**src/rtl/tt_pkg.sv**
```systemverilog
// rtl/tt_pkg.sv - shared types and limits for the truth-table sweeper
package tt_pkg;

  typedef enum logic [1:0] {
    IDLE  = 2'd0,
    DRIVE = 2'd1,
    DONE  = 2'd2
  } tt_state_t;

  localparam int TT_MAX_N_IN = 6;

endpackage

```
**src/rtl/tt_hold_timer.sv**
```systemverilog
// rtl/tt_hold_timer.sv - per-minterm hold counter, ticks on the last cycle of each hold window
module tt_hold_timer #(
  parameter int HOLD_CYCLES = 4
) (
  input  logic clk,
  input  logic rst_n,
  input  logic en,
  output logic tick
);

  logic [7:0] hold_cnt;

  assign tick = en && (hold_cnt == 8'(HOLD_CYCLES - 1));

  // Count up while enabled, wrap on tick; held at zero outside a sweep so
  // every new sweep starts with a full hold window.
  always_ff @(posedge clk or negedge rst_n) begin
    if (!rst_n) begin
      hold_cnt <= '0;
    end else if (!en || tick) begin
      hold_cnt <= '0;
    end else begin
      hold_cnt <= hold_cnt + 8'd1;
    end
  end

endmodule

```
**src/rtl/truth_table_sweeper.sv**
```systemverilog
// rtl/truth_table_sweeper.sv - sweeps all minterms, captures f, compares to golden (option: TT_FIRST_FAIL_EN)
module truth_table_sweeper
  import tt_pkg::*;
#(
  parameter int N_IN        = 4,
  parameter int HOLD_CYCLES = 4
) (
  input  logic                   clk,
  input  logic                   rst_n,
  input  logic                   start,
  input  logic [(1<<N_IN)-1:0]   expected,
  input  logic                   f,
  output logic [N_IN-1:0]        stim,
  output logic                   busy,
  output logic                   done,
  output logic                   pass,
  output logic [(1<<N_IN)-1:0]   captured
`ifdef TT_FIRST_FAIL_EN
  ,
  output logic                   fail_valid,
  output logic [N_IN-1:0]        first_fail
`endif
);

  localparam int W = 1 << N_IN;

  if (N_IN < 2 || N_IN > TT_MAX_N_IN) begin : g_bad_n_in
    $error("truth_table_sweeper: N_IN out of range");
  end
  if (HOLD_CYCLES < 2 || HOLD_CYCLES > 255) begin : g_bad_hold
    $error("truth_table_sweeper: HOLD_CYCLES out of range");
  end

  tt_state_t       state, state_next;
  logic [N_IN-1:0] idx;
  logic [W-1:0]    exp_q;
  logic [W-1:0]    captured_next;
  logic            accept;
  logic            tick;
  logic            last;

  assign last = (idx == {N_IN{1'b1}});

  tt_hold_timer #(.HOLD_CYCLES(HOLD_CYCLES)) u_timer (
    .clk   (clk),
    .rst_n (rst_n),
    .en    (busy),
    .tick  (tick)
  );

  // State register.
  always_ff @(posedge clk or negedge rst_n) begin
    if (!rst_n) state <= IDLE;
    else        state <= state_next;
  end

  // Next-state decode and state-derived outputs; start outside IDLE is dropped.
  always_comb begin
    state_next = state;
    accept     = 1'b0;
    case (state)
      IDLE: if (start) begin
        state_next = DRIVE;
        accept     = 1'b1;
      end
      DRIVE: if (tick && last) state_next = DONE;
      DONE:  state_next = IDLE;
      default: state_next = IDLE;
    endcase
    busy = (state == DRIVE);
    done = (state == DONE);
    stim = busy ? idx : '0;
  end

  // Capture vector including the bit being sampled this cycle, so the final
  // compare sees all minterms in the same edge that moves us to DONE.
  always_comb begin
    captured_next      = captured;
    captured_next[idx] = f;
  end

`ifdef TT_FIRST_FAIL_EN
  function automatic logic [N_IN-1:0] lowest_set(input logic [W-1:0] v);
    lowest_set = '0;
    for (int i = W - 1; i >= 0; i--) begin
      if (v[i]) lowest_set = N_IN'(i);
    end
  endfunction
`endif

  // Minterm index, capture register and registered compare results.
  always_ff @(posedge clk or negedge rst_n) begin
    if (!rst_n) begin
      idx      <= '0;
      captured <= '0;
      exp_q    <= '0;
      pass     <= 1'b0;
`ifdef TT_FIRST_FAIL_EN
      fail_valid <= 1'b0;
      first_fail <= '0;
`endif
    end else if (accept) begin
      idx      <= '0;
      captured <= '0;
      exp_q    <= expected;
      pass     <= 1'b0;
`ifdef TT_FIRST_FAIL_EN
      fail_valid <= 1'b0;
      first_fail <= '0;
`endif
    end else if (tick) begin
      captured <= captured_next;
      if (last) begin
        pass <= (captured_next == exp_q);
`ifdef TT_FIRST_FAIL_EN
        fail_valid <= (captured_next != exp_q);
        first_fail <= lowest_set(captured_next ^ exp_q);
`endif
      end else begin
        idx <= idx + 1'b1;
      end
    end
  end

endmodule

```
**config.mk**
```make
export PLATFORM = ihp-sg13g2
export DESIGN_NAME = truth_table_sweeper
export DESIGN_NICKNAME = d
export VERILOG_FILES = /design/src/rtl/tt_pkg.sv /design/src/rtl/tt_hold_timer.sv /design/src/rtl/truth_table_sweeper.sv
export SDC_FILE = /design/constraint.sdc
export NUM_CORES = 1
export LEC_CHECK = 0
export BUFFER_PORTS_ARGS = -buffer_cell sg13g2_buf_4
export CORE_MARGIN = 20
export CORE_UTILIZATION = 55
export CTS_CLUSTER_DIAMETER = 50
export DETAILED_ROUTE_END_ITERATION = 12
export PLACE_DENSITY = 0.81
export SYNTH_ARGS = -nofsm -noshare
export SYNTH_HDL_FRONTEND = slang
export SYNTH_SLANG_ARGS = --single-unit
```
**constraint.sdc**
```tcl
create_clock -name clk -period 1.5 [get_ports clk]
set_input_delay 0.225 -clock clk [delete_from_list [all_inputs] [get_ports clk]]
set_output_delay 0.225 -clock clk [all_outputs]
set_load 0.005 [all_outputs]
```
# Word-level counts from Yosys, hierarchy flattened
# Cells that the tools add are included.
classes:
  add_sub_neg: 2
  order_cmp: 2
  eq_ne: 8
  n_mux: 18
  reduce_logical: 11
ops:
  columns: ["cell", "n"]
  rows:
  - ["16-bit 2-to-1 mux", 2]
  - ["16-bit bitwise mux", 1]
  - ["16-bit == test", 1]
  - ["4-bit 2-to-1 mux", 4]
  - ["8-bit by 1-bit adder with 8-bit output (second input constant)", 1]
  - ["8-bit by 2-bit == test with 1-bit output (second input constant)", 1]
  - ["8-bit 2-to-1 mux", 1]
  - ["1-bit 2-to-1 mux", 6]
  - ["2-bit != test (second input constant)", 3]
  - ["2-bit AND reduction", 3]
  - ["4-bit by 5-bit < comparator with 1-bit output (second input constant)", 1]
  - ["4-bit by 1-bit adder with 4-bit output (second input constant)", 1]
  - ["1-bit demux with 4-bit select", 1]
  - ["4-bit == test (second input constant)", 1]
  - ["4-bit by 1-bit greater-or-equal comparator with 1-bit output (second input constant)", 1]
  - ["2-bit 2-to-1 mux", 2]
  - ["2-bit case mux with 2 select lines", 1]
  - ["2-bit nonzero test", 2]
  - ["1-bit logical AND", 3]
  - ["2-bit by 1-bit == test with 1-bit output (second input constant)", 1]
  - ["2-bit == test (second input constant)", 1]
  - ["2-bit logical NOT", 1]
  - ["1-bit logical NOT", 1]
  - ["1-bit logical OR", 1]
totals:
  register_bits: 47
  wordCells: 47

# Longest topological paths before layout
# Gate-level depths: netlist of run 1.
logic_depth:
  depth_word: 9
  mapped_depth: 9

# By module
# From an unflattened synthesis of run 1, not the netlist that was laid out.
unflattened:
  cells_unflattened: 301
  hier_area_um2: 4855.2
modules_own_cells:
  columns: ["module", "n_inst", "cells_each", "area_per_inst_um2"]
  rows:
  - ["truth_table_sweeper", 1, 261, 4125.8]
  - ["tt_hold_timer", 1, 40, 729.4]

# Worst setup path before layout of run 1
# Ideal clock, no wire load.
synth_timing:
  path_kind: "reg2reg"
  startpoint: "register idx[1]"
  endpoint: "register pass"
  arrival_ns: 1.109
  required_ns: 1.371
  slack_ns: 0.262
  stages_incl_launch_ff: 7
  path_buffers: 0
  period_less_slack_ns: 1.238
  path_cell_list: "dfrbpq_1 nor4_1 mux2_1 xor2_1 nor3_1 nand4_1 o21ai_1"
synth_via:
  elab_chain_len: 9
  word_cells_on_any_way: 13
  classes_between: "order compare (2); eq/ne (2); mux (6); reduce/logical (3)"
synth_lines:
  columns: ["element", "line", "text"]
  rows:
  - ["from (decl)", "truth_table_sweeper.sv:35", "logic [N_IN-1:0] idx;"]
  - ["from (signal assigned)", "truth_table_sweeper.sv:120", "idx <= idx + 1'b1;"]
  - ["4-bit by 5-bit < comparator with 1-bit output (implied by the code) or 4-bit by 1-bit greater-or-equal comparator with 1-bit output (tied branches)", "truth_table_sweeper.sv:79", "captured_next[idx] = f;"]
  - ["1-bit logical AND (implied by the code)", "truth_table_sweeper.sv:79", null]
  - ["1-bit 2-to-1 mux (implied by the code)", "truth_table_sweeper.sv:79", null]
  - ["1-bit demux with 4-bit select", "truth_table_sweeper.sv:79", null]
  - ["16-bit bitwise mux", "truth_table_sweeper.sv:79", null]
  - ["16-bit == test", "truth_table_sweeper.sv:114", "pass <= (captured_next == exp_q);"]
  - ["1-bit 2-to-1 mux", "truth_table_sweeper.sv:113", "if (last) begin"]
  - ["1-bit 2-to-1 mux", "truth_table_sweeper.sv:111", "end else if (tick) begin"]
  - ["1-bit 2-to-1 mux", "truth_table_sweeper.sv:102", "end else if (accept) begin"]
  - ["to (signal assigned)", "truth_table_sweeper.sv:114", null]
  - ["to (decl)", "truth_table_sweeper.sv:16", "output logic pass,"]
# Several ways; a longest one is shown, not always the timed one. The select of a mux whose other input is x is not followed.
# A chain may end at the register's enable or synchronous reset.

# Worst setup path after layout of run 1
layout_timing:
  startpoint: "register idx[2]"
  endpoint: "register pass"
# The elaborated chain is that of the path after synthesis.

==> out/qor.txt, run 1 <==
Ant diodes - 0
Critical-path cell list - buf_2 -> nor2b_2 -> nand2_2 -> a221oi_1 -> and4_1 -> nand4_1 -> o21ai_1
Tmin final - 1.401 ns
Worst Setup End Kind - register
#FFs+latches synth - 47
Compound-Gate Fraction of Synth Area - 11.62%
Clock Latency Late Sink - 0.23 ns
Num ports - 43
Clk slew on worst S/H paths - 0.04 ns
Worst-Margin Slew - 0.2271 ns
Metal2 wire length - 5.006 mm
Setup slack on the worst flop-to-flop path - 0.1 ns
Post-DP HPWL - 7.895 mm
FMAX - 0.7138 GHz
Crit Path Max Fanout - 8
Area growth syn-to-layout - 16.34%
Critical path's largest stage delay - 0.24 ns
# rows - 24
Power density over the cells - 780.2 nW/um^2
TAP cells - 0
Number of global-route vias before repair - 2522
Routed wire length - 9.769 mm
Worst Path Arrival - 1.50 ns
Synth Area per Inst - 16.71 sq um
Leakage power figure - 0.2115 uW
Max_cap viols - 0
Hold Path Depth - 3
Crit path max-delay cell type - dfrbpq_1
Hold_ws - 0.1570 ns
Simple-gate share of the synthesized area - 27.12%
Most used DFF post-synth - dfrbpq_1
Xor/xnor share of the synthesized area - 2.924%
Max VDD drop - 0.007478 V
Synth Net Count - 317
Hold Crit Start - expected[8]
Wire per inst - 26.47 microns
First-pass GRT wire length - 15.84 mm
Core ar. - 8578 sq um
DR iter-0 viols - 90
HP Class - in2reg
Main combinational cell family by area after synthesis - simple AND/OR/NAND/NOR gates
Status - finished clean
Slew headroom - 90.94%
TritonCTS clock tree - built
Largest net degree at the start of global routing - 9
Chip height - 135.0 microns
Vias per cell - 6.444
Final GP Congestion - 0.4872
Critical Path RT - 1.60 ns
WS Path Type - reg2reg
Final Skew - 0.005107 ns
Fraction of layout cells with a size suffix above 1 - 21.41%
Final Max Slew Viols - 0
Routed length on Metal3 - 4.336 mm
Global route overflow - 0
Drt pass-1 iters - 4
Post-detailed-route count of antenna-violating nets - 0
Total track usage - 7.830%
PortBufs - 42
Via Count - 2378
Root Buffer - buf_4
Fin. Hold Viols - 0
Final Cycle Share - 93.40%
Final Setup Violations - 0
# hold bufs at CTS - 0
Max-fanout violation count - 0
RSZ-0062 raised after global routing - false
R2R Path Start - idx[2]
Startpoint types - register
Setup bufs post-CTS - 0
Num CTS Buffers - 9
Initial antenna violation count - 0
Sequential fraction of the synthesis area - 46.38%
R2r endpoint - pass
Depth of the CTS H-tree - 3
Syn Inst Count - 297
Initial Util - 57.87%
Worst R2R Path Depth - 7
Setup tns final - 0 ns
Yosys warns - 1
Min-Delay Endpoint - exp_q[8]
Synth unique cells - 36
DRC - 0
Num Clock Sinks - 47
Final nets - 390
Top delay family on crit path - simple AND/OR/NAND/NOR gates
Routed wl Metal4 - 426 microns
Cell Area, Synth - 4964 sq um
DIE AREA - 18230 sq um
Clock Tree Buf Depth - 2
Die width - 135.0 microns
Buf/Inv on CP - 1
Mux cell area share after synthesis - 6.579%
==> routing by layer <==
metal	share of wire, %	vias up	GRT usage, %
Metal1	-	1231	-
Metal2	51	1053	19.10
Metal3	44	94	12.79
Metal4	4.4	0	0.2099
Metal5	0	-	0
==> synthesized netlist by cell type (2+ instances only) <==
| library cell | n | share of area [%] |
|---|---|---|
| nand2b_2 | 3 | 0.88 |
| nand2_1 | 19 | 2.8 |
| nor4_2 | 3 | 1.3 |
| o21ai_1 | 42 | 7.7 |
| nor2b_1 | 7 | 1.3 |
| mux2_1 | 18 | 6.6 |
| nor2_1 | 15 | 2.2 |
| nor4_1 | 5 | 1.1 |
| and4_1 | 4 | 1.2 |
| nand3_1 | 24 | 4.4 |
| buf_8 | 3 | 1.4 |
| or2_1 | 2 | 0.37 |
| nand2b_1 | 8 | 1.5 |
| buf_1 | 4 | 0.58 |
| xor2_1 | 5 | 1.5 |
| nor2b_2 | 3 | 0.77 |
| nand2_2 | 3 | 0.66 |
| and2_1 | 16 | 2.9 |
| a21oi_1 | 16 | 2.9 |
| dfrbpq_1 | 47 | 46 |
| inv_1 | 5 | 0.55 |
| buf_4 | 2 | 0.58 |
| nor3_1 | 7 | 1.3 |
| buf_2 | 6 | 1.1 |
| nand4_1 | 5 | 1.1 |
| and3_1 | 7 | 1.8 |
| nor2_2 | 4 | 0.88 |
| xnor2_1 | 5 | 1.5 |
| a21o_1 | 2 | 0.51 |
==> kinds of logic (layout without fill, tap and decap cells) <==
family	count (synthesis)	in the layout
compound gates	62	62
buf+inv	22	94
simple gates	138	138
xor+xnor	10	10
flops	47	47
mux	18	18
==> stage by stage <==
stage	power, uW	cells	instance area [sq um]	util [%]	setup WS (ns)
6_report	4506	369	5775	67.32	0.09896
5_1_grt	4730	369	5775	67.32	0.01875
4_1_cts	4495	369	5770	67.26	0.1027
3_5_place_dp	4014	359	5634	65.67	0.1176
3_3_place_gp	3975	359	5634	65.67	0.1327
2_1_floorplan	3550	297	4964	-	0.2617
==> worst max-delay path by stage <==
stage	startpoint	end	slack, ns	cells past startpoint
2_1_floorplan	idx[1]	pass	0.26	6
3_3_place_gp	idx[2]	pass	0.13	7
3_5_place_dp	u_timer.hold_cnt[5]	idx[0]	0.12	6
4_1_cts	idx[2]	pass	0.10	6
5_1_grt	idx[0]	pass	0.02	7
6_report	idx[2]	pass	0.1	7
==> timing repair <==
| action | CTS | global route |
|---|---|---|
| gates resized for setup | 0 | 2 |
| endpoints found under the hold margin | 0 | 0 |
| endpoints found under the setup margin | 0 | 2 |
==> power breakdown <==
part	internal [uW]	total, uW	switching [uW]
Clock	222	483	261
Combinational	741	1500	755
Sequential	2260	2530	263
==> state kept, by name (all words and copies together), names as in the netlist <==
name / flops
u_timer.hold_cnt: 8
exp_q: 16
pass: 1
idx: 4
state: 2
captured: 16
==> layout make-up <==
| type | instances | area [sq um] |
|---|---|---|
| Clock buffer | 9 | 130.6 |
| Clock inverter | 1 | 5.443 |
| Fill cell | 427 | 2803 |
| Inverter | 6 | 38.10 |
| Multi-Input combinational cell | 228 | 2400 |
| Sequential cell | 47 | 2302 |
| Timing Repair Buffer | 78 | 898.1 |
==> layout by cell type, fill, tap and decap left out, types with 2 or more instances in the layout <==
cell | netlist | final
nand2_2 | 3 | 3
a21o_1 | 2 | 2
dfrbpq_1 | 47 | 47
nor2_2 | 4 | 4
buf_4 | 2 | 51
and4_1 | 4 | 3
and2_1 | 16 | 16
inv_1 | 5 | 6
nand2b_1 | 8 | 8
nor4_2 | 3 | 3
nand4_1 | 5 | 5
buf_1 | 4 | 29
nor2b_1 | 7 | 6
o21ai_1 | 42 | 42
xor2_1 | 5 | 5
a21oi_1 | 16 | 16
nand2b_2 | 3 | 3
nor2_1 | 15 | 15
xnor2_1 | 5 | 5
nor3_1 | 7 | 7
or2_1 | 2 | 2
nand3_1 | 24 | 24
nor4_1 | 5 | 5
nor2b_2 | 3 | 4
mux2_1 | 18 | 18
buf_2 | 6 | 6
and3_1 | 7 | 7
nand2_1 | 19 | 19
==> worst min-delay path, stage by stage <==
cell,delay (ns)
buf_4,0.06
nand2_1,0.03
o21ai_1,0.04
(Power assumes the default switching activity.)
==> inputs of run 2 (changes only) <==
--- a/config.mk
+++ b/config.mk
@@ -6,7 +6,7 @@
 export NUM_CORES = 1
 export LEC_CHECK = 0
 export BUFFER_PORTS_ARGS = -buffer_cell sg13g2_buf_4
-export CORE_MARGIN = 20
+export CORE_MARGIN = 18
 export CORE_UTILIZATION = 55
 export CTS_CLUSTER_DIAMETER = 50
 export DETAILED_ROUTE_END_ITERATION = 12
==> run 2 against run 1 <==
Compared with the run above:
- count of clock-buffer cells in the layout did not move
- first-iteration DRC count rose by 77%
- die area fell by 5.8%
- combinational power barely moved
- global-route usage rose by 0.32 points
- utilization rose by 0.11 points
- critical endpoint unchanged
- critical path type unchanged
- critical path depth did not move
==> out/qor.txt, run 2 (same netlist as run 1, synthesis figures left out) <==
Status - finished clean
Inst Count DP - 361
Final nets - 392
Final GP Congestion - 0.5175
Via Count - 2384
Critical-path cell list - buf_1 -> and2_1 -> nand3_1 -> and3_1 -> nor4_2 -> nand4_1 -> o21ai_1
Max VDD drop - 0.006779 V
DIE AREA - 17160 sq um
RSZ-0062 raised after global routing - false
Final design utilization - 67.43%
Tmin final - 1.405 ns
GRT Metal4 Usage - 0.3011%
Max-fanout violation count - 0
DRC - 0
Initial antenna violation count - 0
Final Skew - 0.004088 ns
Chip height - 131.0 microns
Largest net degree at the start of global routing - 9
Num ports - 43
Routed wire length - 9.751 mm
Total track usage - 8.147%
Die width - 131.0 microns
Vias per cell - 6.426
Core ar. - 8578 sq um
Metal3 usage - 12.68%
Register area - 2302 sq um
# rows - 24
Depth of the CTS H-tree - 3
Critical path's largest stage delay - 0.25 ns
Crit Path Max Fanout - 7
# hold bufs at CTS - 0
Total of fill cells in the finished design - 431
Area growth syn-to-layout - 16.52%
Post-detailed-route count of antenna-violating nets - 0
Pwr Total - 4529 uW
Power density over the cells - 783.0 nW/um^2
Clock Tree Buf Depth - 2
Crit path max-delay cell type - dfrbpq_1
Most frequent cells in the layout - 51 x buf_4, 47 x dfrbpq_1, 42 x o21ai_1, 33 x buf_1, 24 x nand3_1
TritonCTS clock tree - built
Number of global-route vias before repair - 2471
Busiest grt layer - Metal2
Setup tns final - 0 ns
Initial Util - 57.87%
Final Cycle Share - 93.64%
Worst Setup End Kind - register
Ant diodes - 0
Metal2 Usage GRT - 20.67%
Worst Path Arrival - 1.51 ns
PortBufs - 42
Drt pass-1 iters - 4
Biggest regs - captured x16, exp_q x16, u_timer.hold_cnt x8
Fin area - 5784 sq um
Clk slew on worst S/H paths - 0.04 ns
Fin. Hold Viols - 0
Fraction of layout cells with a size suffix above 1 - 20.49%
DR iter-0 viols - 159
Clock Latency Late Sink - 0.23 ns
Final Max Slew Viols - 0
Final Setup Violations - 0
Root Buffer - buf_4
TAP cells - 0
Worst-Margin Slew - 0.3147 ns
Wire per inst - 26.28 microns
Max_cap viols - 0
Post-CTS sizing - 0
Num CTS Buffers - 9
Setup bufs post-CTS - 0
HP Class - in2reg
Slew headroom - 87.45%
FMAX - 0.7119 GHz
Global route overflow - 0
Startpoint types - register
Critical Path RT - 1.60 ns
Leakage power figure - 0.2087 uW
Post-DP HPWL - 7.983 mm
WS Path Type - reg2reg
Num Clock Sinks - 47
Finished Layout Cells - 371
Placed inst area - 5645 sq um
Multi-input gate area - 2399 sq um
Commonest non-fill, non-tap cell in the layout - buf_4
First-pass GRT wire length - 15.76 mm
run 2: where the power goes:
part           total (uW)  switching, uW  internal, uW
clock network         480            258           222
logic                1530            778           755
registers            2520            253          2260
total                4530           1290          3240
run 2: cell type report:
cell class / count / share of cell area [%]
sequential: 47 / 39.81
timing repair buffer: 80 / 15.72
inverter: 6 / 0.6587
clock buffer: 9 / 2.258
multi-input combinational: 228 / 41.47
clock inverter: 1 / 0.09410
run 2: final timing paths:
check	slack (ns)	depth (start not counted)	end	start
max	0.1	7	pass	idx[3]
min	0.16	3	exp_q[8]	expected[8]
max reg2reg	0.1	7	pass	idx[3]
min reg2reg	0.29	1	u_timer.hold_cnt[0]	u_timer.hold_cnt[0]
max in group asynchronous	0.87	3	u_timer.hold_cnt[4]	rst_n
min in group asynchronous	0.19	1	exp_q[7]	rst_n
run 2: critical path, delay by kind of cell (launching register included):
| kind | cells | cell delay, ns |
|---|---|---|
| flip-flops | 1 | 0.25 |
| AND/OR/NAND/NOR | 5 | 0.76 |
| AO/OA/AOI/OAI | 1 | 0.10 |
| buffers and inverters | 1 | 0.17 |
run 2: per-stage QoR:
step,setup slack [ns],hold slack [ns]
finish,0.09535,0.1597
global placement,0.1319,0.2681
CTS,0.1268,0.1507
floorplan,0.2617,0.2525
global route,0.003124,0.1396
detailed placement,0.1430,0.2729
run 2: metal layers:
layer	up-vias	wire length [microns]	part of all wire, %
Metal5	-	45	0.46
Metal4	4	347	3.6
Metal3	62	4324	44
Metal2	1084	5033	52
Metal1	1234	-	-
==> inputs of run 3 (changes only) <==
--- a/config.mk
+++ b/config.mk
@@ -10,7 +10,8 @@
 export CORE_UTILIZATION = 55
 export CTS_CLUSTER_DIAMETER = 50
 export DETAILED_ROUTE_END_ITERATION = 12
-export PLACE_DENSITY = 0.81
+export GPL_ROUTABILITY_DRIVEN = 0
+export PLACE_DENSITY = 0.83
 export SYNTH_ARGS = -nofsm -noshare
 export SYNTH_HDL_FRONTEND = slang
 export SYNTH_SLANG_ARGS = --single-unit
==> run 3 against run 2 <==
Compared with the run above:
- count of clock-buffer cells in the layout did not move
- fmax fell by 0.64%
- final area fell by 0.13%
- largest power group unchanged
- final cell count rose by 0.27%
- critical endpoint unchanged
- clock power barely moved
==> out/qor.txt, run 3 (same netlist as run 1, synthesis figures left out) <==
# hold bufs at CTS - 0
Pwr Total - 4512 uW
Switching fraction of total power - 28.60%
Post-DP HPWL - 8.095 mm
Critical-path cell list - buf_1 -> or2_1 -> nor4_1 -> nor4_1 -> and4_1 -> nand4_1 -> o21ai_1
Clock Tree Buf Depth - 2
Power density over the cells - 781.0 nW/um^2
Critical Path RT - 1.61 ns
Status - finished clean
Internal power - 3221 uW
Hold Crit Start - expected[8]
RSZ-0062 raised after global routing - false
Initial Util - 57.87%
Final nets - 393
Drt pass-1 iters - 4
Tmin final - 1.414 ns
Core ar. - 8578 sq um
Final Cycle Share - 94.24%
Crit Path Max Fanout - 8
Setup tns final - 0 ns
Cell mode on critical path - nor4_1
Max-fanout violation count - 0
Num ports - 43
Slew headroom - 88.56%
Via Count - 2477
WS Path Type - reg2reg
PortBufs - 42
Sequential share of power - 56.0%
Max_cap viols - 0
Num CTS Buffers - 9
Vias per cell - 6.659
Root Buffer - buf_4
Startpoint types - register
Leakage power figure - 0.2099 uW
CP startpoint - idx[1]
TritonCTS clock tree - built
Final Setup Violations - 0
# rows - 24
DR iter-0 viols - 165
Initial antenna violation count - 0
Worst Setup End Kind - register
Die width - 131.0 microns
Clk slew on worst S/H paths - 0.04 ns
Routed wire length - 10.14 mm
Final Max Slew Viols - 0
FMAX - 0.7074 GHz
Post-detailed-route count of antenna-violating nets - 0
R2R Path Start - idx[1]
Depth of the CTS H-tree - 3
Wire per inst - 27.26 microns
Critical path's largest stage delay - 0.25 ns
First-pass GRT wire length - 15.80 mm
Biggest regs - captured x16, exp_q x16, u_timer.hold_cnt x8
Worst-Margin Slew - 0.2867 ns
Fin. Hold Viols - 0
Final Skew - 0.008210 ns
Total track usage - 8.271%
Chip height - 131.0 microns
Number of global-route vias before repair - 2342
Most frequent cells in the layout - 51 x buf_4, 46 x dfrbpq_1, 42 x o21ai_1, 35 x buf_1, 24 x nand3_1
Area growth syn-to-layout - 16.37%
Gate power share - 33.4%
DRC - 0
Worst Path Arrival - 1.52 ns
Clock Latency Late Sink - 0.24 ns
Clk pwr share - 10.7%
Num Clock Sinks - 47
Global route overflow - 0
Largest net degree at the start of global routing - 9
Commonest non-fill, non-tap cell in the layout - buf_4
Max VDD drop - 0.005058 V
Fraction of layout cells with a size suffix above 1 - 20.43%
Ant diodes - 0
Net Sw Power - 1291 uW
DIE AREA - 17160 sq um
HP Class - in2reg
TAP cells - 0
Crit path max-delay cell type - dfrbpq_1
==> run 3: cell types whose count changed in the layout (fill, tap and decap cells not counted), sizes merged <==
cell,before,now
buf,89,90
==> run 3: final timing paths <==
path / end / slack (ns) / cells past startpoint
worst max-delay path: pass / 0.09 / 7
worst min-delay path: exp_q[8] / 0.15 / 3
worst max register to register: pass / 0.09 / 7
worst min register to register: u_timer.hold_cnt[0] / 0.29 / 1
max in group asynchronous: u_timer.hold_cnt[7] / 0.88 / 3
min in group asynchronous: exp_q[10] / 0.22 / 1
==> run 3: critical path, delay by kind of cell, from the launching register on <==
kind,cells,cell delay [ns]
AO/OA/AOI/OAI,1,0.09
buffers and inverters,1,0.19
flip-flops,1,0.25
AND/OR/NAND/NOR,5,0.74
==> run 3: per-layer routing <==
layer	track usage [%]	part of all wire [%]	routed length, microns
Metal3	12.21	43	4313
Metal4	0.3559	7.4	746
Metal2	21.82	50	5051
Metal5	0	0.30	30
==> run 3: area by class of cell <==
class / instances / area (sq um)
flip-flops and latches: 47 / 2304
fillers: 434 / 2801
clock buffers: 9 / 130.6
multi-input cells: 228 / 2399
inverters: 6 / 38.10
repair buffers: 81 / 899.9
clock inverters: 1 / 5.443
==> run 3: through the flow <==
step / cell area [sq um] / worst slack, ns / hold WS [ns] / utilization (%) / instances
2_1_floorplan: 4964 / 0.2617 / 0.2525 / - / 297
3_3_place_gp: 5617 / 0.1266 / 0.2642 / 65.48 / 360
3_5_place_dp: 5617 / 0.06447 / 0.2742 / 65.48 / 360
4_1_cts: 5753 / 0.03424 / 0.1359 / 67.07 / 370
5_1_grt: 5777 / 0.001027 / 0.1232 / 67.34 / 372
6_report: 5777 / 0.08634 / 0.1454 / 67.34 / 372
==> run 3: power by group through the flow <==
stage | Sequential, uW | Clock, uW | Combinational (uW)
global route | 2560 | 536 | 1640
detailed placement | 2540 | 0 | 1470
floorplan | 2450 | 0 | 1100
CTS | 2520 | 491 | 1480
finish | 2530 | 482 | 1500
global placement | 2530 | 0 | 1430
==> run 3: repair_timing <==
| item | 4_1_cts | 5_1_grt |
|---|---|---|
| endpoints found under the setup margin | 0 | 1 |
| endpoints found under the hold margin | 0 | 0 |
| setup buffers | 0 | 2 |
| gates resized for setup | 0 | 4 |
